### src/rtl/pipe_hazard_ctrl_pkg.sv
// Shared encodings for the miniRV hazard controller: forwarding selects, FSM states, register match.
// Pure declarations; no timing or flow control of its own.
package pipe_hazard_ctrl_pkg;

    localparam int REG_W = 5;

    typedef enum logic [1:0] {
        FWD_RF  = 2'b00,
        FWD_EX  = 2'b01,
        FWD_MEM = 2'b10,
        FWD_WB  = 2'b11
    } fwd_sel_t;

    typedef enum logic {
        ST_RUN      = 1'b0,
        ST_MEM_WAIT = 1'b1
    } state_t;

    // x0 is hardwired zero, so a write to it must never be forwarded.
    function automatic logic reg_match(input logic             rd_en,
                                       input logic [REG_W-1:0] rs,
                                       input logic             we,
                                       input logic [REG_W-1:0] wr);
        return rd_en && we && (wr == rs) && (rs != '0);
    endfunction

    function automatic fwd_sel_t fwd_pick(input logic ex, input logic mem, input logic wb);
        if (ex)  return FWD_EX;
        if (mem) return FWD_MEM;
        if (wb)  return FWD_WB;
        return FWD_RF;
    endfunction

endpackage

### src/rtl/pipe_hazard_ctrl_fwd_unit.sv
// RAW detection at ID: operand forwarding selects (EX > MEM > WB) and load-use detect.
// Purely combinational, zero latency; no flow control.
module pipe_hazard_ctrl_fwd_unit
    import pipe_hazard_ctrl_pkg::*;
(
    input  logic [REG_W-1:0] rs1_i,
    input  logic [REG_W-1:0] rs2_i,
    input  logic             rs1_use_i,
    input  logic             rs2_use_i,
    input  logic [REG_W-1:0] wr_ex_i,
    input  logic             we_ex_i,
    input  logic             is_load_ex_i,
    input  logic [REG_W-1:0] wr_mem_i,
    input  logic             we_mem_i,
    input  logic [REG_W-1:0] wr_wb_i,
    input  logic             we_wb_i,
    output fwd_sel_t         fwd_rs1_o,
    output fwd_sel_t         fwd_rs2_o,
    output logic             load_use_o
);

    logic m1_ex, m1_mem, m1_wb;
    logic m2_ex, m2_mem, m2_wb;

    always_comb begin
        m1_ex  = reg_match(rs1_use_i, rs1_i, we_ex_i,  wr_ex_i);
        m1_mem = reg_match(rs1_use_i, rs1_i, we_mem_i, wr_mem_i);
        m1_wb  = reg_match(rs1_use_i, rs1_i, we_wb_i,  wr_wb_i);
        m2_ex  = reg_match(rs2_use_i, rs2_i, we_ex_i,  wr_ex_i);
        m2_mem = reg_match(rs2_use_i, rs2_i, we_mem_i, wr_mem_i);
        m2_wb  = reg_match(rs2_use_i, rs2_i, we_wb_i,  wr_wb_i);

        fwd_rs1_o  = fwd_pick(m1_ex, m1_mem, m1_wb);
        fwd_rs2_o  = fwd_pick(m2_ex, m2_mem, m2_wb);
        // Load data only exists after MEM, so an EX-stage match on a load cannot forward.
        load_use_o = is_load_ex_i && (m1_ex || m2_ex);
    end

endmodule

### src/rtl/pipe_hazard_ctrl.sv
// Pipeline sequencer: forwarding, load-use bubble, branch flush, data-bus freeze, perf counters.
// Controls are combinational from state+inputs and act at the next edge; a bus wait freezes every stage.
module pipe_hazard_ctrl
    import pipe_hazard_ctrl_pkg::*;
#(
    parameter int CNT_W    = 32,
    parameter int WAIT_MAX = 255,
    parameter int WAIT_W   = 8
) (
    input  logic              cpu_clk,
    input  logic              cpu_rst,
    input  logic [REG_W-1:0]  rs1_ID_i,
    input  logic [REG_W-1:0]  rs2_ID_i,
    input  logic              rs1_use_i,
    input  logic              rs2_use_i,
    input  logic [REG_W-1:0]  wR_EX_i,
    input  logic              rf_we_EX_i,
    input  logic              is_load_EX_i,
    input  logic [REG_W-1:0]  wR_MEM_i,
    input  logic              rf_we_MEM_i,
    input  logic [REG_W-1:0]  wR_WB_i,
    input  logic              rf_we_WB_i,
    input  logic              br_taken_EX_i,
    input  logic              dmem_req_MEM_i,
    input  logic              dmem_ack_i,
    output logic [1:0]        fwd_rs1_o,
    output logic [1:0]        fwd_rs2_o,
    output logic              pc_hold_o,
    output logic              ifid_hold_o,
    output logic              ifid_flush_o,
    output logic              idex_hold_o,
    output logic              idex_flush_o,
    output logic              exmem_hold_o,
    output logic              memwb_bubble_o,
    output logic [CNT_W-1:0]  stall_cnt_o,
    output logic [CNT_W-1:0]  flush_cnt_o,
    output logic              bus_timeout_o
);

    localparam logic [CNT_W-1:0]  CNT_ONE  = CNT_W'(1);
    localparam logic [WAIT_W-1:0] WAIT_ONE = WAIT_W'(1);
    localparam logic [WAIT_W-1:0] WAIT_LIM = WAIT_W'(WAIT_MAX);

    fwd_sel_t fwd1, fwd2;
    logic     load_use;

    pipe_hazard_ctrl_fwd_unit u_fwd (
        .rs1_i        (rs1_ID_i),
        .rs2_i        (rs2_ID_i),
        .rs1_use_i    (rs1_use_i),
        .rs2_use_i    (rs2_use_i),
        .wr_ex_i      (wR_EX_i),
        .we_ex_i      (rf_we_EX_i),
        .is_load_ex_i (is_load_EX_i),
        .wr_mem_i     (wR_MEM_i),
        .we_mem_i     (rf_we_MEM_i),
        .wr_wb_i      (wR_WB_i),
        .we_wb_i      (rf_we_WB_i),
        .fwd_rs1_o    (fwd1),
        .fwd_rs2_o    (fwd2),
        .load_use_o   (load_use)
    );

    state_t            state_q, state_d;
    logic [WAIT_W-1:0] wait_cnt_q, wait_cnt_d;
    logic [CNT_W-1:0]  stall_cnt_q, stall_cnt_d;
    logic [CNT_W-1:0]  flush_cnt_q, flush_cnt_d;
    logic              timeout_q, timeout_d;
    logic              bus_wait;
    logic              pc_hold, ifid_hold, ifid_flush, idex_hold, idex_flush, exmem_hold, memwb_bubble;

    always_comb begin
        bus_wait     = !dmem_ack_i && ((state_q == ST_MEM_WAIT) || dmem_req_MEM_i);
        pc_hold      = 1'b0;
        ifid_hold    = 1'b0;
        ifid_flush   = 1'b0;
        idex_hold    = 1'b0;
        idex_flush   = 1'b0;
        exmem_hold   = 1'b0;
        memwb_bubble = 1'b0;

        // A taken branch seen during a wait stays parked in EX and is flushed in the ack cycle.
        if (bus_wait) begin
            pc_hold      = 1'b1;
            ifid_hold    = 1'b1;
            idex_hold    = 1'b1;
            exmem_hold   = 1'b1;
            memwb_bubble = 1'b1;
        end else if (br_taken_EX_i) begin
            ifid_flush = 1'b1;
            idex_flush = 1'b1;
        end else if (load_use) begin
            pc_hold    = 1'b1;
            ifid_hold  = 1'b1;
            idex_flush = 1'b1;
        end

        state_d = bus_wait ? ST_MEM_WAIT : ST_RUN;
        if (!bus_wait)
            wait_cnt_d = '0;
        else if (state_q == ST_RUN)
            wait_cnt_d = WAIT_ONE;
        else if (wait_cnt_q != '1)
            wait_cnt_d = wait_cnt_q + WAIT_ONE;
        else
            wait_cnt_d = wait_cnt_q;

        timeout_d   = timeout_q || (bus_wait && (wait_cnt_d == WAIT_LIM));
        stall_cnt_d = (pc_hold && (stall_cnt_q != '1))    ? stall_cnt_q + CNT_ONE : stall_cnt_q;
        flush_cnt_d = (ifid_flush && (flush_cnt_q != '1)) ? flush_cnt_q + CNT_ONE : flush_cnt_q;
    end

    always_ff @(posedge cpu_clk or posedge cpu_rst) begin
        if (cpu_rst) begin
            state_q     <= ST_RUN;
            wait_cnt_q  <= '0;
            stall_cnt_q <= '0;
            flush_cnt_q <= '0;
            timeout_q   <= 1'b0;
        end else begin
            state_q     <= state_d;
            wait_cnt_q  <= wait_cnt_d;
            stall_cnt_q <= stall_cnt_d;
            flush_cnt_q <= flush_cnt_d;
            timeout_q   <= timeout_d;
        end
    end

    assign fwd_rs1_o      = fwd1;
    assign fwd_rs2_o      = fwd2;
    assign pc_hold_o      = pc_hold;
    assign ifid_hold_o    = ifid_hold;
    assign ifid_flush_o   = ifid_flush;
    assign idex_hold_o    = idex_hold;
    assign idex_flush_o   = idex_flush;
    assign exmem_hold_o   = exmem_hold;
    assign memwb_bubble_o = memwb_bubble;
    assign stall_cnt_o    = stall_cnt_q;
    assign flush_cnt_o    = flush_cnt_q;
    assign bus_timeout_o  = timeout_q;

endmodule

### config.mk
export PLATFORM = asap7
export DESIGN_NAME = pipe_hazard_ctrl
export DESIGN_NICKNAME = d
export VERILOG_FILES = /design/src/rtl/pipe_hazard_ctrl_pkg.sv /design/src/rtl/pipe_hazard_ctrl_fwd_unit.sv /design/src/rtl/pipe_hazard_ctrl.sv
export SDC_FILE = /design/constraint.sdc
export NUM_CORES = 1
export LEC_CHECK = 0
export BUFFER_PORTS_ARGS = -buffer_cell BUFx2_ASAP7_75t_R
export CELL_PAD_IN_SITES_DETAIL_PLACEMENT = 0
export CELL_PAD_IN_SITES_GLOBAL_PLACEMENT = 1
export CORE_ASPECT_RATIO = 2
export CORE_UTILIZATION = 44
export CORNER = BC
export DETAILED_ROUTE_END_ITERATION = 7
export GPL_TIMING_DRIVEN = 0
export HOLD_SLACK_MARGIN = 2.0
export PLACE_DENSITY = 0.94
export SYNTH_ARGS = -nofsm -noshare
export SYNTH_HDL_FRONTEND = slang
export SYNTH_SLANG_ARGS = --single-unit
export TNS_END_PERCENT = 20
### constraint.sdc
# times in ps, capacitances in fF
create_clock -name cpu_clk -period 390 [get_ports cpu_clk]
set_input_delay 97.5 -clock cpu_clk [delete_from_list [all_inputs] [get_ports cpu_clk]]
set_output_delay 97.5 -clock cpu_clk [all_outputs]
set_load 1 [all_outputs]
After elaboration in Yosys (flattened, before gate mapping)

Index checks and enable logic that the tools add are counted.

$add $sub $neg: 3
Equality and inequality tests: 10
Mux-type cells: 35
Reduce and logical (&&, ||, !) cells: 29

Operators by type and width:

| cell                                           | count |
|---|---|
| adder 32 x 1 -> 32 bit (second input constant) | 2 |
| != test 32 bit (second input constant)         | 2 |
| equality test 5 bit                            | 6 |
| 2-to-1 mux 2 bit                               | 12 |
| 2-to-1 mux 8 bit                               | 3 |
| logical AND 1 bit                              | 23 |
| 2-to-1 mux 1 bit                               | 20 |
| nonzero test 5 bit                             | 2 |
| adder 8 x 1 -> 8 bit (second input constant)   | 1 |
| equality test 8 bit (second input constant)    | 1 |
| != test 8 bit (second input constant)          | 1 |
| logical OR 1 bit                               | 3 |
| logical NOT 1 bit                              | 1 |

Bits in registers: 74
Input bits: 36
Output and inout bits: 76
Logic and storage cells: 82

Longest topological paths before layout

Gate-level depths: netlist of run 1.

Word-level depth: 10
Depth in mapped cells: 8
Gate-level depth less buffers: 8

By module

Synthesis of run 1 repeated with hierarchy kept, for this count alone.

Cell total of the unflattened synthesis: 439
Area, all modules: 64.123 sq um

Modules (own cells, without submodules):

| module                    | times used | cells an instance | area an instance (sq um) | seq. area each (sq um) |
|---|---|---|---|---|
| pipe_hazard_ctrl          | 1          | 370               | 55.696                   | 28.052 |
| pipe_hazard_ctrl_fwd_unit | 1          | 69                | 8.427                    | 0.000 |

Least setup slack after synthesis of run 1

Ideal clock, no wire load.

Path kind: in2out
Start: in rs2_ID_i[4]
End: out pc_hold_o
Arrival time: 252.6 ps
Required time: 292.5 ps
Path slack: 39.9 ps
Stages: 7
Path buffers: 1
Cells stage by stage: OR4x1 OA21x2 AND5x1 OA21x2 AOI21x1 INVx1 BUFx2

Cells in the longest elaborated chain, start to end: 8
Elaborated cells on any way between the ends: 9
Those cells by class: 1 x eq/ne; 3 x mux; 5 x reduce/logical

Ends and longest elaborated chain:

| what                            | RTL line                        | text |
|---|---|---|
| start, declared                 | pipe_hazard_ctrl.sv:13          | `input logic [REG_W-1:0] rs2_ID_i,` |
| equality test 5 bit             | pipe_hazard_ctrl_pkg.sv:24      | `return rd_en && we && (wr == rs) && (rs != '0);` |
| logical AND 1 bit               | pipe_hazard_ctrl_pkg.sv:24      |  |
| logical AND 1 bit *             | pipe_hazard_ctrl_pkg.sv:24      |  |
| logical OR 1 bit *              | pipe_hazard_ctrl_fwd_unit.sv:36 | `load_use_o = is_load_ex_i && (m1_ex \|\| m2_ex);` |
| logical AND 1 bit *             | pipe_hazard_ctrl_fwd_unit.sv:36 |  |
| 2-to-1 mux 1 bit * (3 in a row) | n/a                             |  |
| end, declared                   | pipe_hazard_ctrl.sv:28          | `output logic pc_hold_o,` |

Mark *: on every way between the ends. The rest lies on a longest branch, timed or not.

Final worst setup path of run 1

Start: in rs2_ID_i[2]
End: out pc_hold_o

Cells in the longest elaborated chain, start to end: 8
Elaborated cells on any way between the ends: 9
Those cells by class: 1 x eq/ne; 3 x mux; 5 x reduce/logical

Ends and longest elaborated chain:

| what                | RTL line                        | text |
|---|---|---|
| equality test 5 bit | pipe_hazard_ctrl_pkg.sv:24      |  |
| logical AND 1 bit   | pipe_hazard_ctrl_pkg.sv:24      |  |
| logical AND 1 bit * | pipe_hazard_ctrl_pkg.sv:24      |  |
| logical OR 1 bit *  | pipe_hazard_ctrl_fwd_unit.sv:36 |  |
| logical AND 1 bit * | pipe_hazard_ctrl_fwd_unit.sv:36 |  |
| 2-to-1 mux 1 bit *  | pipe_hazard_ctrl.sv:92          | `end else if (load_use) begin` |
| 2-to-1 mux 1 bit *  | pipe_hazard_ctrl.sv:89          | `end else if (br_taken_EX_i) begin` |
| 2-to-1 mux 1 bit *  | pipe_hazard_ctrl.sv:83          | `if (bus_wait) begin` |

Marks and branches as above.

==> impl_metrics.ini, run 1 <==
[place]
portBuffers = 111
gp_congestion = 0.521
place_hpwl_um = 929
dp.cells = 730
dpl_cell_area_um2 = 77.6

[finish]
layout.nets = 653
drive_above_1_share = 0.412
design_area_um2 = 79.6
area_growth_syn_to_layout_pct = 27.5
antenna_cells = 0
final-instance-count-excl-fill = 746

[critical_path]
cp.arrival_ps = 285
required_ps = 293
start_kind = input port
r2r-start = flush_cnt_o[1]
setup.worst_path.start = rs2_ID_i[2]
cp_max_fo = 11
critPathKind = in -> out
setup.worst_path.end_class = output pin

[pwr]
power_density_mw_per_mm2 = 8050
ir_drop_v = 0.00274
power_uw = 641
p_leak_uw = 0.0427

[grt]
use_m2 = 0.152
grtUsagem3 = 0.145
grt_max_degree = 39
m4_usage = 0.0305
grt-ovfl-total = 0
grt_pass1_vias = 4242
grt.busiest_layer = M2
grt_pass1_wl_um = 1900
track_usage = 0.0726

[floorplan]
rows = 62
die_y_um = 18.8
core_um2 = 140
die-area_um2 = 196
start_util = 0.445
die_w_um = 10.4
io_pins = 112

[synth]
netlist.area_leader.share = 0.450
syn_inst = 421
async_reset_ff_frac = 1.00
synth_common_cells = 81 x INVx1, 74 x DFFASRHQNx1, 67 x XNOR2x2, 31 x OR3x1, 23 x OR4x1
synth_area_um2 = 62.4
yosys_warnings = 1
synth-main-ff-cell = DFFASRHQNx1
avgSynthCellArea_um2 = 0.148
synth.area.top_cells = DFFASRHQNx1 45%, XNOR2x2 17%, INVx1 5.7%
synth_most_common_cell = INVx1
ys_ff_latch = 74
seq_area_frac_synth = 0.450
yosysTopAreaCell = DFFASRHQNx1
ys_types = 28

[clock_network]
cts_tree = done
cts_setup_buffers = 0
h-tree-depth = 3
cts_num_sinks = 74
cts_buffers = 9
cts-root-buf = BUFx4
cts_buffer_depth = 2
clock_latency_ps = 48
clkTransAtPathRegs_ps = 19

[sta]
rsz0062_at_grt = false
min_period_over_period = 0.982
setup_viol = 0
fmax_mhz = 2610
max_slew_margin = 0.592
tightest_slew_ps = 131
skew_ps = 3.90
drv_slew = 0
hold_ws_ps = 40.4
fin_crit_ps = 383
hold_violations = 0

[hold_path]
min-delay-start = stall_cnt_o[31]
hp-class = reg -> reg

[route]
routed_wl_um = 1160
viasPerCell = 5.94
wl_per_cell_um = 1.56
dr_total_vias = 4428
drc = 0
drtPass1Iterations = 3
antenna_left = 0
drtIter0Drc = 66

[job]
drv_cap = 0

[run_status]
status = finished, final reports clean
-- final cells by class --
type	count	area [um2]
fill	768	60.5
multi-input combinational	257	30.1
sequential	74	28.1
timing repair buffer	112	8.41
tap	124	3.62
inverter	81	3.59
tie	74	3.24
clock buffer	10	1.15
clock inverter	6	0.773
buffer	8	0.656
-- final timing paths --
path | endpoint | slack (ps) | depth (start not counted)
max | pc_hold_o | 7 | 9
min | stall_cnt_o[31] | 40 | 1
max reg2reg | flush_cnt_o[27] | 86 | 8
min reg2reg | stall_cnt_o[31] | 40 | 1
max in group asynchronous | stall_cnt_o[25] | 248 | 3
min in group asynchronous | bus_timeout_o | 74 | 2
-- metrics by stage --
step           worst slack (ps)  utilization  TNS (ps)
6_report                   7.19        0.568         0
4_1_cts                    4.82        0.568         0
3_5_place_dp              -7.31        0.554     -7.31
2_1_floorplan              39.9            -         0
3_3_place_gp              -7.68        0.552     -7.68
5_1_grt                    2.40        0.568         0
-- report_power, final --
| part | internal (uW) | switching [uW] | total [uW] |
|---|---|---|---|
| clock network | 83.8 | 113 | 197 |
| registers | 249 | 26.8 | 276 |
| logic | 94.9 | 73.4 | 168 |
-- flip-flops by register name (all words and copies together) (netlist names) --
register	flops
bus_timeout_o	1
flush_cnt_o	32
stall_cnt_o	32
state_q	1
wait_cnt_q	8
-- worst max-delay path, cell delays in order --
cell and delay, ps:
BUFx2 15, OR4x1 27, OA21x2 23, AND5x1 23
OA21x2 23, AOI21x1 23, INVx3 18, BUFx2 18
BUFx2 13
-- cell usage in the layout (no fill, tap or decap), types with 14 or more instances in the layout --
cell type / synthesis / final
BUFx2: 7 / 118
DFFASRHQNx1: 74 / 74
INVx1: 81 / 79
NOR2x1: 16 / 16
OR3x1: 31 / 31
OR4x1: 23 / 23
OR5x1: 14 / 14
TIEHIx1: 1 / 74
XNOR2x2: 67 / 67
-- routing by layer --
metal / part of all wire / wire (um)
M7: 0 / 0
M6: 0 / 0
M5: 0.043 / 50
M4: 0.10 / 121
M3: 0.49 / 568
M2: 0.36 / 423
-- logic make-up after synthesis --
kind of cell | synth area share
adders and majority gates | 0.00210
DFF | 0.450
other | 0.000701
xor gates and xnor gates | 0.191
buffers and inverters | 0.0673
and+or+nand+nor | 0.204
AOI/OAI and AO/OA | 0.0853
-- what timing repair did --
action / 4_1_cts / 5_1_grt
hold buffers: 0 / 0
resized for setup: 1 / 1
endpoints found under the setup margin: 1 / 1
No activity file was read; power rests on OpenSTA's default activity.
==> run 2: changes to the inputs <==
--- a/config.mk
+++ b/config.mk
@@ -9,6 +9,7 @@
 export CELL_PAD_IN_SITES_DETAIL_PLACEMENT = 0
 export CELL_PAD_IN_SITES_GLOBAL_PLACEMENT = 1
 export CORE_ASPECT_RATIO = 2
+export CORE_MARGIN = 0.75
 export CORE_UTILIZATION = 44
 export CORNER = BC
 export DETAILED_ROUTE_END_ITERATION = 7
==> impl_metrics.ini, run 2 (synthesis gave the netlist of run 1 again) <==
[floorplan]
die_w_um = 9.92
io_pins = 112
die-area_um2 = 182
die_y_um = 18.3
core_um2 = 140
start_util = 0.445
rows = 62

[route]
wl_m3_um = 564
dr_total_vias = 4413
wl_m4_um = 107
drc = 0
routed_wl_um = 1140
wl_per_cell_um = 1.52
antenna_left = 0
viasPerCell = 5.92
drtIter0Drc = 81
wirelength_m2_um = 418
drtPass1Iterations = 3

[place]
portBuffers = 111
gp_congestion = 0.549
place_hpwl_um = 896

[critical_path]
start_kind = input port
setup.worst_path.start = rs2_ID_i[2]
critPathKind = in -> out
r2r_slack_ps = 80
reg2reg_depth = 8
cp_max_fo = 11
cp.arrival_ps = 283
r2r_end = flush_cnt_o[23]
setup.worst_path.end_class = output pin
required_ps = 293
endpoint = pc_hold_o
r2r-start = flush_cnt_o[1]

[finish]
ff_latch_area_um2 = 28.1
fillCellCount = 768
final_cell_mix = 118 x BUFx2, 79 x INVx1, 74 x DFFASRHQNx1, 74 x TIEHIx1, 67 x XNOR2x2
multiInputGateArea_um2 = 30.1
drive_above_1_share = 0.412
antenna_cells = 0
final_common_cell = BUFx2
area_growth_syn_to_layout_pct = 27.1
layout.nets = 653

[clock_network]
cts_setup_buffers = 0
cts_tree = done
cts_buffer_depth = 2
cts.repair.resized = 1
h-tree-depth = 3
clkTransAtPathRegs_ps = 19
cts_num_sinks = 74
cts-root-buf = BUFx4
clock_latency_ps = 49
cts_buffers = 9
holdBufCountCts = 0

[sta]
min_period_over_period = 0.975
drv_slew = 0
tns_ps = 0
hold_violations = 0
tightest_slew_ps = 130
fmax_mhz = 2630
rsz0062_at_grt = false
fin_crit_ps = 380
setup_viol = 0
skew_ps = 4.07
max_slew_margin = 0.595

[grt]
grt_max_degree = 39
grt-ovfl-total = 0
track_usage = 0.0793
grt_pass1_wl_um = 1910
grt_pass1_vias = 4282

[pwr]
ir_drop_v = 0.00267
power_uw = 635
power_density_mw_per_mm2 = 8010
p_leak_uw = 0.0426

[hold_path]
hp-class = reg -> reg

[job]
drv_cap = 0

[run_status]
status = finished, final reports clean
run 2: cell types whose count changed in the layout (fill, tap and decap cells not counted):
cell	previous run	this run
CKINVDCx5p33	1	0
INVx3	3	5
INVx4	0	1
INVx5	3	1
run 2: layout make-up:
type	count	area share
Multi-Input combinational cell	257	0.380
Clock buffer	10	0.0145
Tie cell	74	0.0408
Tap cell	124	0.0456
Buffer	8	0.00827
Clock inverter	6	0.00607
Sequential cell	74	0.354
Inverter	81	0.0452
Timing Repair Buffer	112	0.106
run 2: metrics by stage:
step	hold slack [ps]	utilization	std cells	area, um2	setup WS, ps
floorplan	37.8	-	494	65.6	39.9
global placement	40.7	0.552	729	77.3	-6.08
detailed placement	41.1	0.554	730	77.6	-7.15
CTS	41.2	0.566	746	79.3	5.16
global route	42.7	0.566	746	79.3	1.79
finish	40.9	0.566	746	79.3	9.87
run 2: where the power goes:
part,switching [uW],internal (uW)
logic,73.5,94.9
registers,27.3,249
clock network,109,81.2
run 2: critical path, cell delays in order:
cell and delay [ps]:
BUFx2 15, OR4x1 27, OA21x2 23, AND5x1 23, OA21x2 23, AOI21x1 22, INVx3 18, BUFx2 18
BUFx2 13
run 2: routing by layer:
layer | part of all wire | vias to the layer above | global-route usage
M1 | - | 1695 | -
M2 | 0.37 | 2415 | 0.174
M3 | 0.50 | 244 | 0.156
M4 | 0.094 | 59 | 0.0323
M5 | 0.039 | 0 | 0.0279
M6 | 0 | 0 | 0
M7 | 0 | - | 0
run 2: worst min path at each step:
stage                          from  slack, ps  depth (start not counted)         endpoint
global placement    stall_cnt_o[31]         41                          1  stall_cnt_o[31]
global route        stall_cnt_o[31]         43                          1  stall_cnt_o[31]
finish              stall_cnt_o[31]         41                          1  stall_cnt_o[31]
floorplan           stall_cnt_o[31]         38                          1  stall_cnt_o[31]
CTS                 stall_cnt_o[31]         41                          1  stall_cnt_o[31]
detailed placement  stall_cnt_o[31]         41                          1  stall_cnt_o[31]
==> run 3: changes to the inputs <==
--- a/config.mk
+++ b/config.mk
@@ -10,12 +10,12 @@
 export CELL_PAD_IN_SITES_GLOBAL_PLACEMENT = 1
 export CORE_ASPECT_RATIO = 2
 export CORE_MARGIN = 0.75
-export CORE_UTILIZATION = 44
+export CORE_UTILIZATION = 40
 export CORNER = BC
 export DETAILED_ROUTE_END_ITERATION = 7
 export GPL_TIMING_DRIVEN = 0
 export HOLD_SLACK_MARGIN = 2.0
-export PLACE_DENSITY = 0.94
+export PLACE_DENSITY = 0.91
 export SYNTH_ARGS = -nofsm -noshare
 export SYNTH_HDL_FRONTEND = slang
 export SYNTH_SLANG_ARGS = --single-unit
==> constraint.sdc (replaced) <==
# times in ps, capacitances in fF
create_clock -name cpu_clk -period 310 [get_ports cpu_clk]
set_input_delay 77.5 -clock cpu_clk [delete_from_list [all_inputs] [get_ports cpu_clk]]
set_output_delay 77.5 -clock cpu_clk [all_outputs]
set_load 1 [all_outputs]
==> impl_metrics.ini, run 3 (synthesis gave the netlist of run 1 again) <==
[job]
drv_cap = 0

[sta]
min_period_over_period = 0.977
fmax_mhz = 3300
hold_ws_ps = 40.4
fin_crit_ps = 303
tightest_slew_ps = 141
rsz0062_at_grt = false
setup_ws_ps = 7.12
hold_violations = 0
max_slew_margin = 0.559
skew_ps = 3.94
drv_slew = 0
setup_viol = 0

[critical_path]
reg2reg_depth = 8
required_ps = 233
critPathKind = in -> out
path_cells = BUFx2 > XNOR2x2 > AND4x1 > AND4x1 > OA21x2 > AOI21x1 > INVx3 > BUFx2
cp_max_fo = 4
cp.arrival_ps = 225
crit_family = simple AND/OR/NAND/NOR gates
cp_slowest_cell = AND4x1
r2r_end = flush_cnt_o[27]
slowest_delay_ps = 23
setup.worst_path.end_class = output pin
start_kind = input port
r2r_slack_ps = 11
r2r-start = flush_cnt_o[1]
worst-path-buf-inv = 3

[grt]
grt_pass1_vias = 4592
grt-ovfl-total = 0
grt_pass1_wl_um = 2140
grt_max_degree = 39
track_usage = 0.0831

[hold_path]
hp-class = reg -> reg
whs_path_depth = 1
min_to = stall_cnt_o[31]
min-delay-start = stall_cnt_o[31]

[finish]
layout.nets = 662
fillCellCount = 815
drive_above_1_share = 0.422
area_growth_syn_to_layout_pct = 29.8
design_area_um2 = 81.0
final_common_cell = BUFx2
final_cell_mix = 112 x BUFx2, 79 x INVx1, 74 x DFFASRHQNx1, 74 x TIEHIx1, 67 x XNOR2x2
antenna_cells = 0

[route]
wl_m3_um = 767
viasPerCell = 5.90
wirelength_m2_um = 406
top_layer_used = M5
wl_per_cell_um = 1.72
wl_m4_um = 82
drtPass1Iterations = 3
drtIter0Drc = 73
drc = 0
dr_total_vias = 4491
antenna_left = 0
routed_wl_um = 1310

[floorplan]
rows = 65
die_w_um = 10.3
core_um2 = 154
io_pins = 112
die-area_um2 = 198
start_util = 0.404
die_y_um = 19.2

[clock_network]
cts_buffer_depth = 2
cts_tree = done
holdBufCountCts = 0
clkTransAtPathRegs_ps = 18
cts-root-buf = BUFx4
h-tree-depth = 3
clock_latency_ps = 49
cts_num_sinks = 74
cts_buffers = 9

[pwr]
ir_drop_v = 0.00330
power_uw = 848
power_density_mw_per_mm2 = 10500
p_leak_uw = 0.0438

[place]
gp_congestion = 0.565
pre_cts_slack_ps = -44.9
portBuffers = 111
dpl_cell_area_um2 = 77.8
place_hpwl_um = 1050

[run_status]
status = finished, final reports clean
[run 3: worst max path at each step]
stage / from / endpoint / slack [ps] / cells past startpoint
floorplan: rs2_ID_i[4] / pc_hold_o / 11 / 7
global route: rs1_ID_i[2] / pc_hold_o / 1 / 8
global placement: rs2_ID_i[2] / pc_hold_o / -43 / 9
detailed placement: rs2_ID_i[2] / pc_hold_o / -45 / 9
CTS: flush_cnt_o[1] / flush_cnt_o[23] / -0.4 / 8
finish: rs1_ID_i[2] / pc_hold_o / 7 / 8
[run 3: report_power, final]
part           total (uW)  switching (uW)  internal (uW)
clock network         272             146            126
registers             345            31.9            313
logic                 231             100            131
total                 848             278            570
[run 3: final cells by class]
cell class              instances  area [um2]  share of cell area
plain buffers                   7       0.583             0.00720
clock buffers                  11        1.39              0.0171
clock inverters                 5       0.729             0.00900
inverters                      81        3.59              0.0443
multi-input cells             257        30.3               0.374
flip-flops and latches         74        28.1               0.346
well taps                     130        3.79              0.0468
tie cells                      74        3.24              0.0400
repair buffers                122        9.36               0.116
[run 3: per-stage QoR]
step / std cells / util / TNS [ps]
4_1_cts: 757 / 0.522 / -0.728
2_1_floorplan: 494 / - / 0
6_report: 761 / 0.524 / 0
3_3_place_gp: 735 / 0.502 / -81.8
5_1_grt: 761 / 0.524 / 0
3_5_place_dp: 736 / 0.504 / -88.8
[run 3: timing repair]
| item | 4_1_cts | 5_1_grt |
|---|---|---|
| pin swaps | 6 | 1 |
| endpoints found under the setup margin | 4 | 6 |
| endpoints found under the hold margin | 0 | 0 |
| setup buffers | 6 | 4 |
| resized for setup | 7 | 0 |
[run 3: worst reg2reg max path: cells and delay by family, from the launching register on]
kind                   cells  stage delay [ps]
AND/OR/NAND/NOR            6              212
flip-flops                 1               48
buffers and inverters      1               15
XOR/XNOR                   1               10
[run 3: routing by layer]
metal	track usage	vias up
M1	-	1715
M2	0.141	2481
M3	0.203	230
M4	0.0232	65
M5	0.0306	0
M6	0	0
M7	0	-
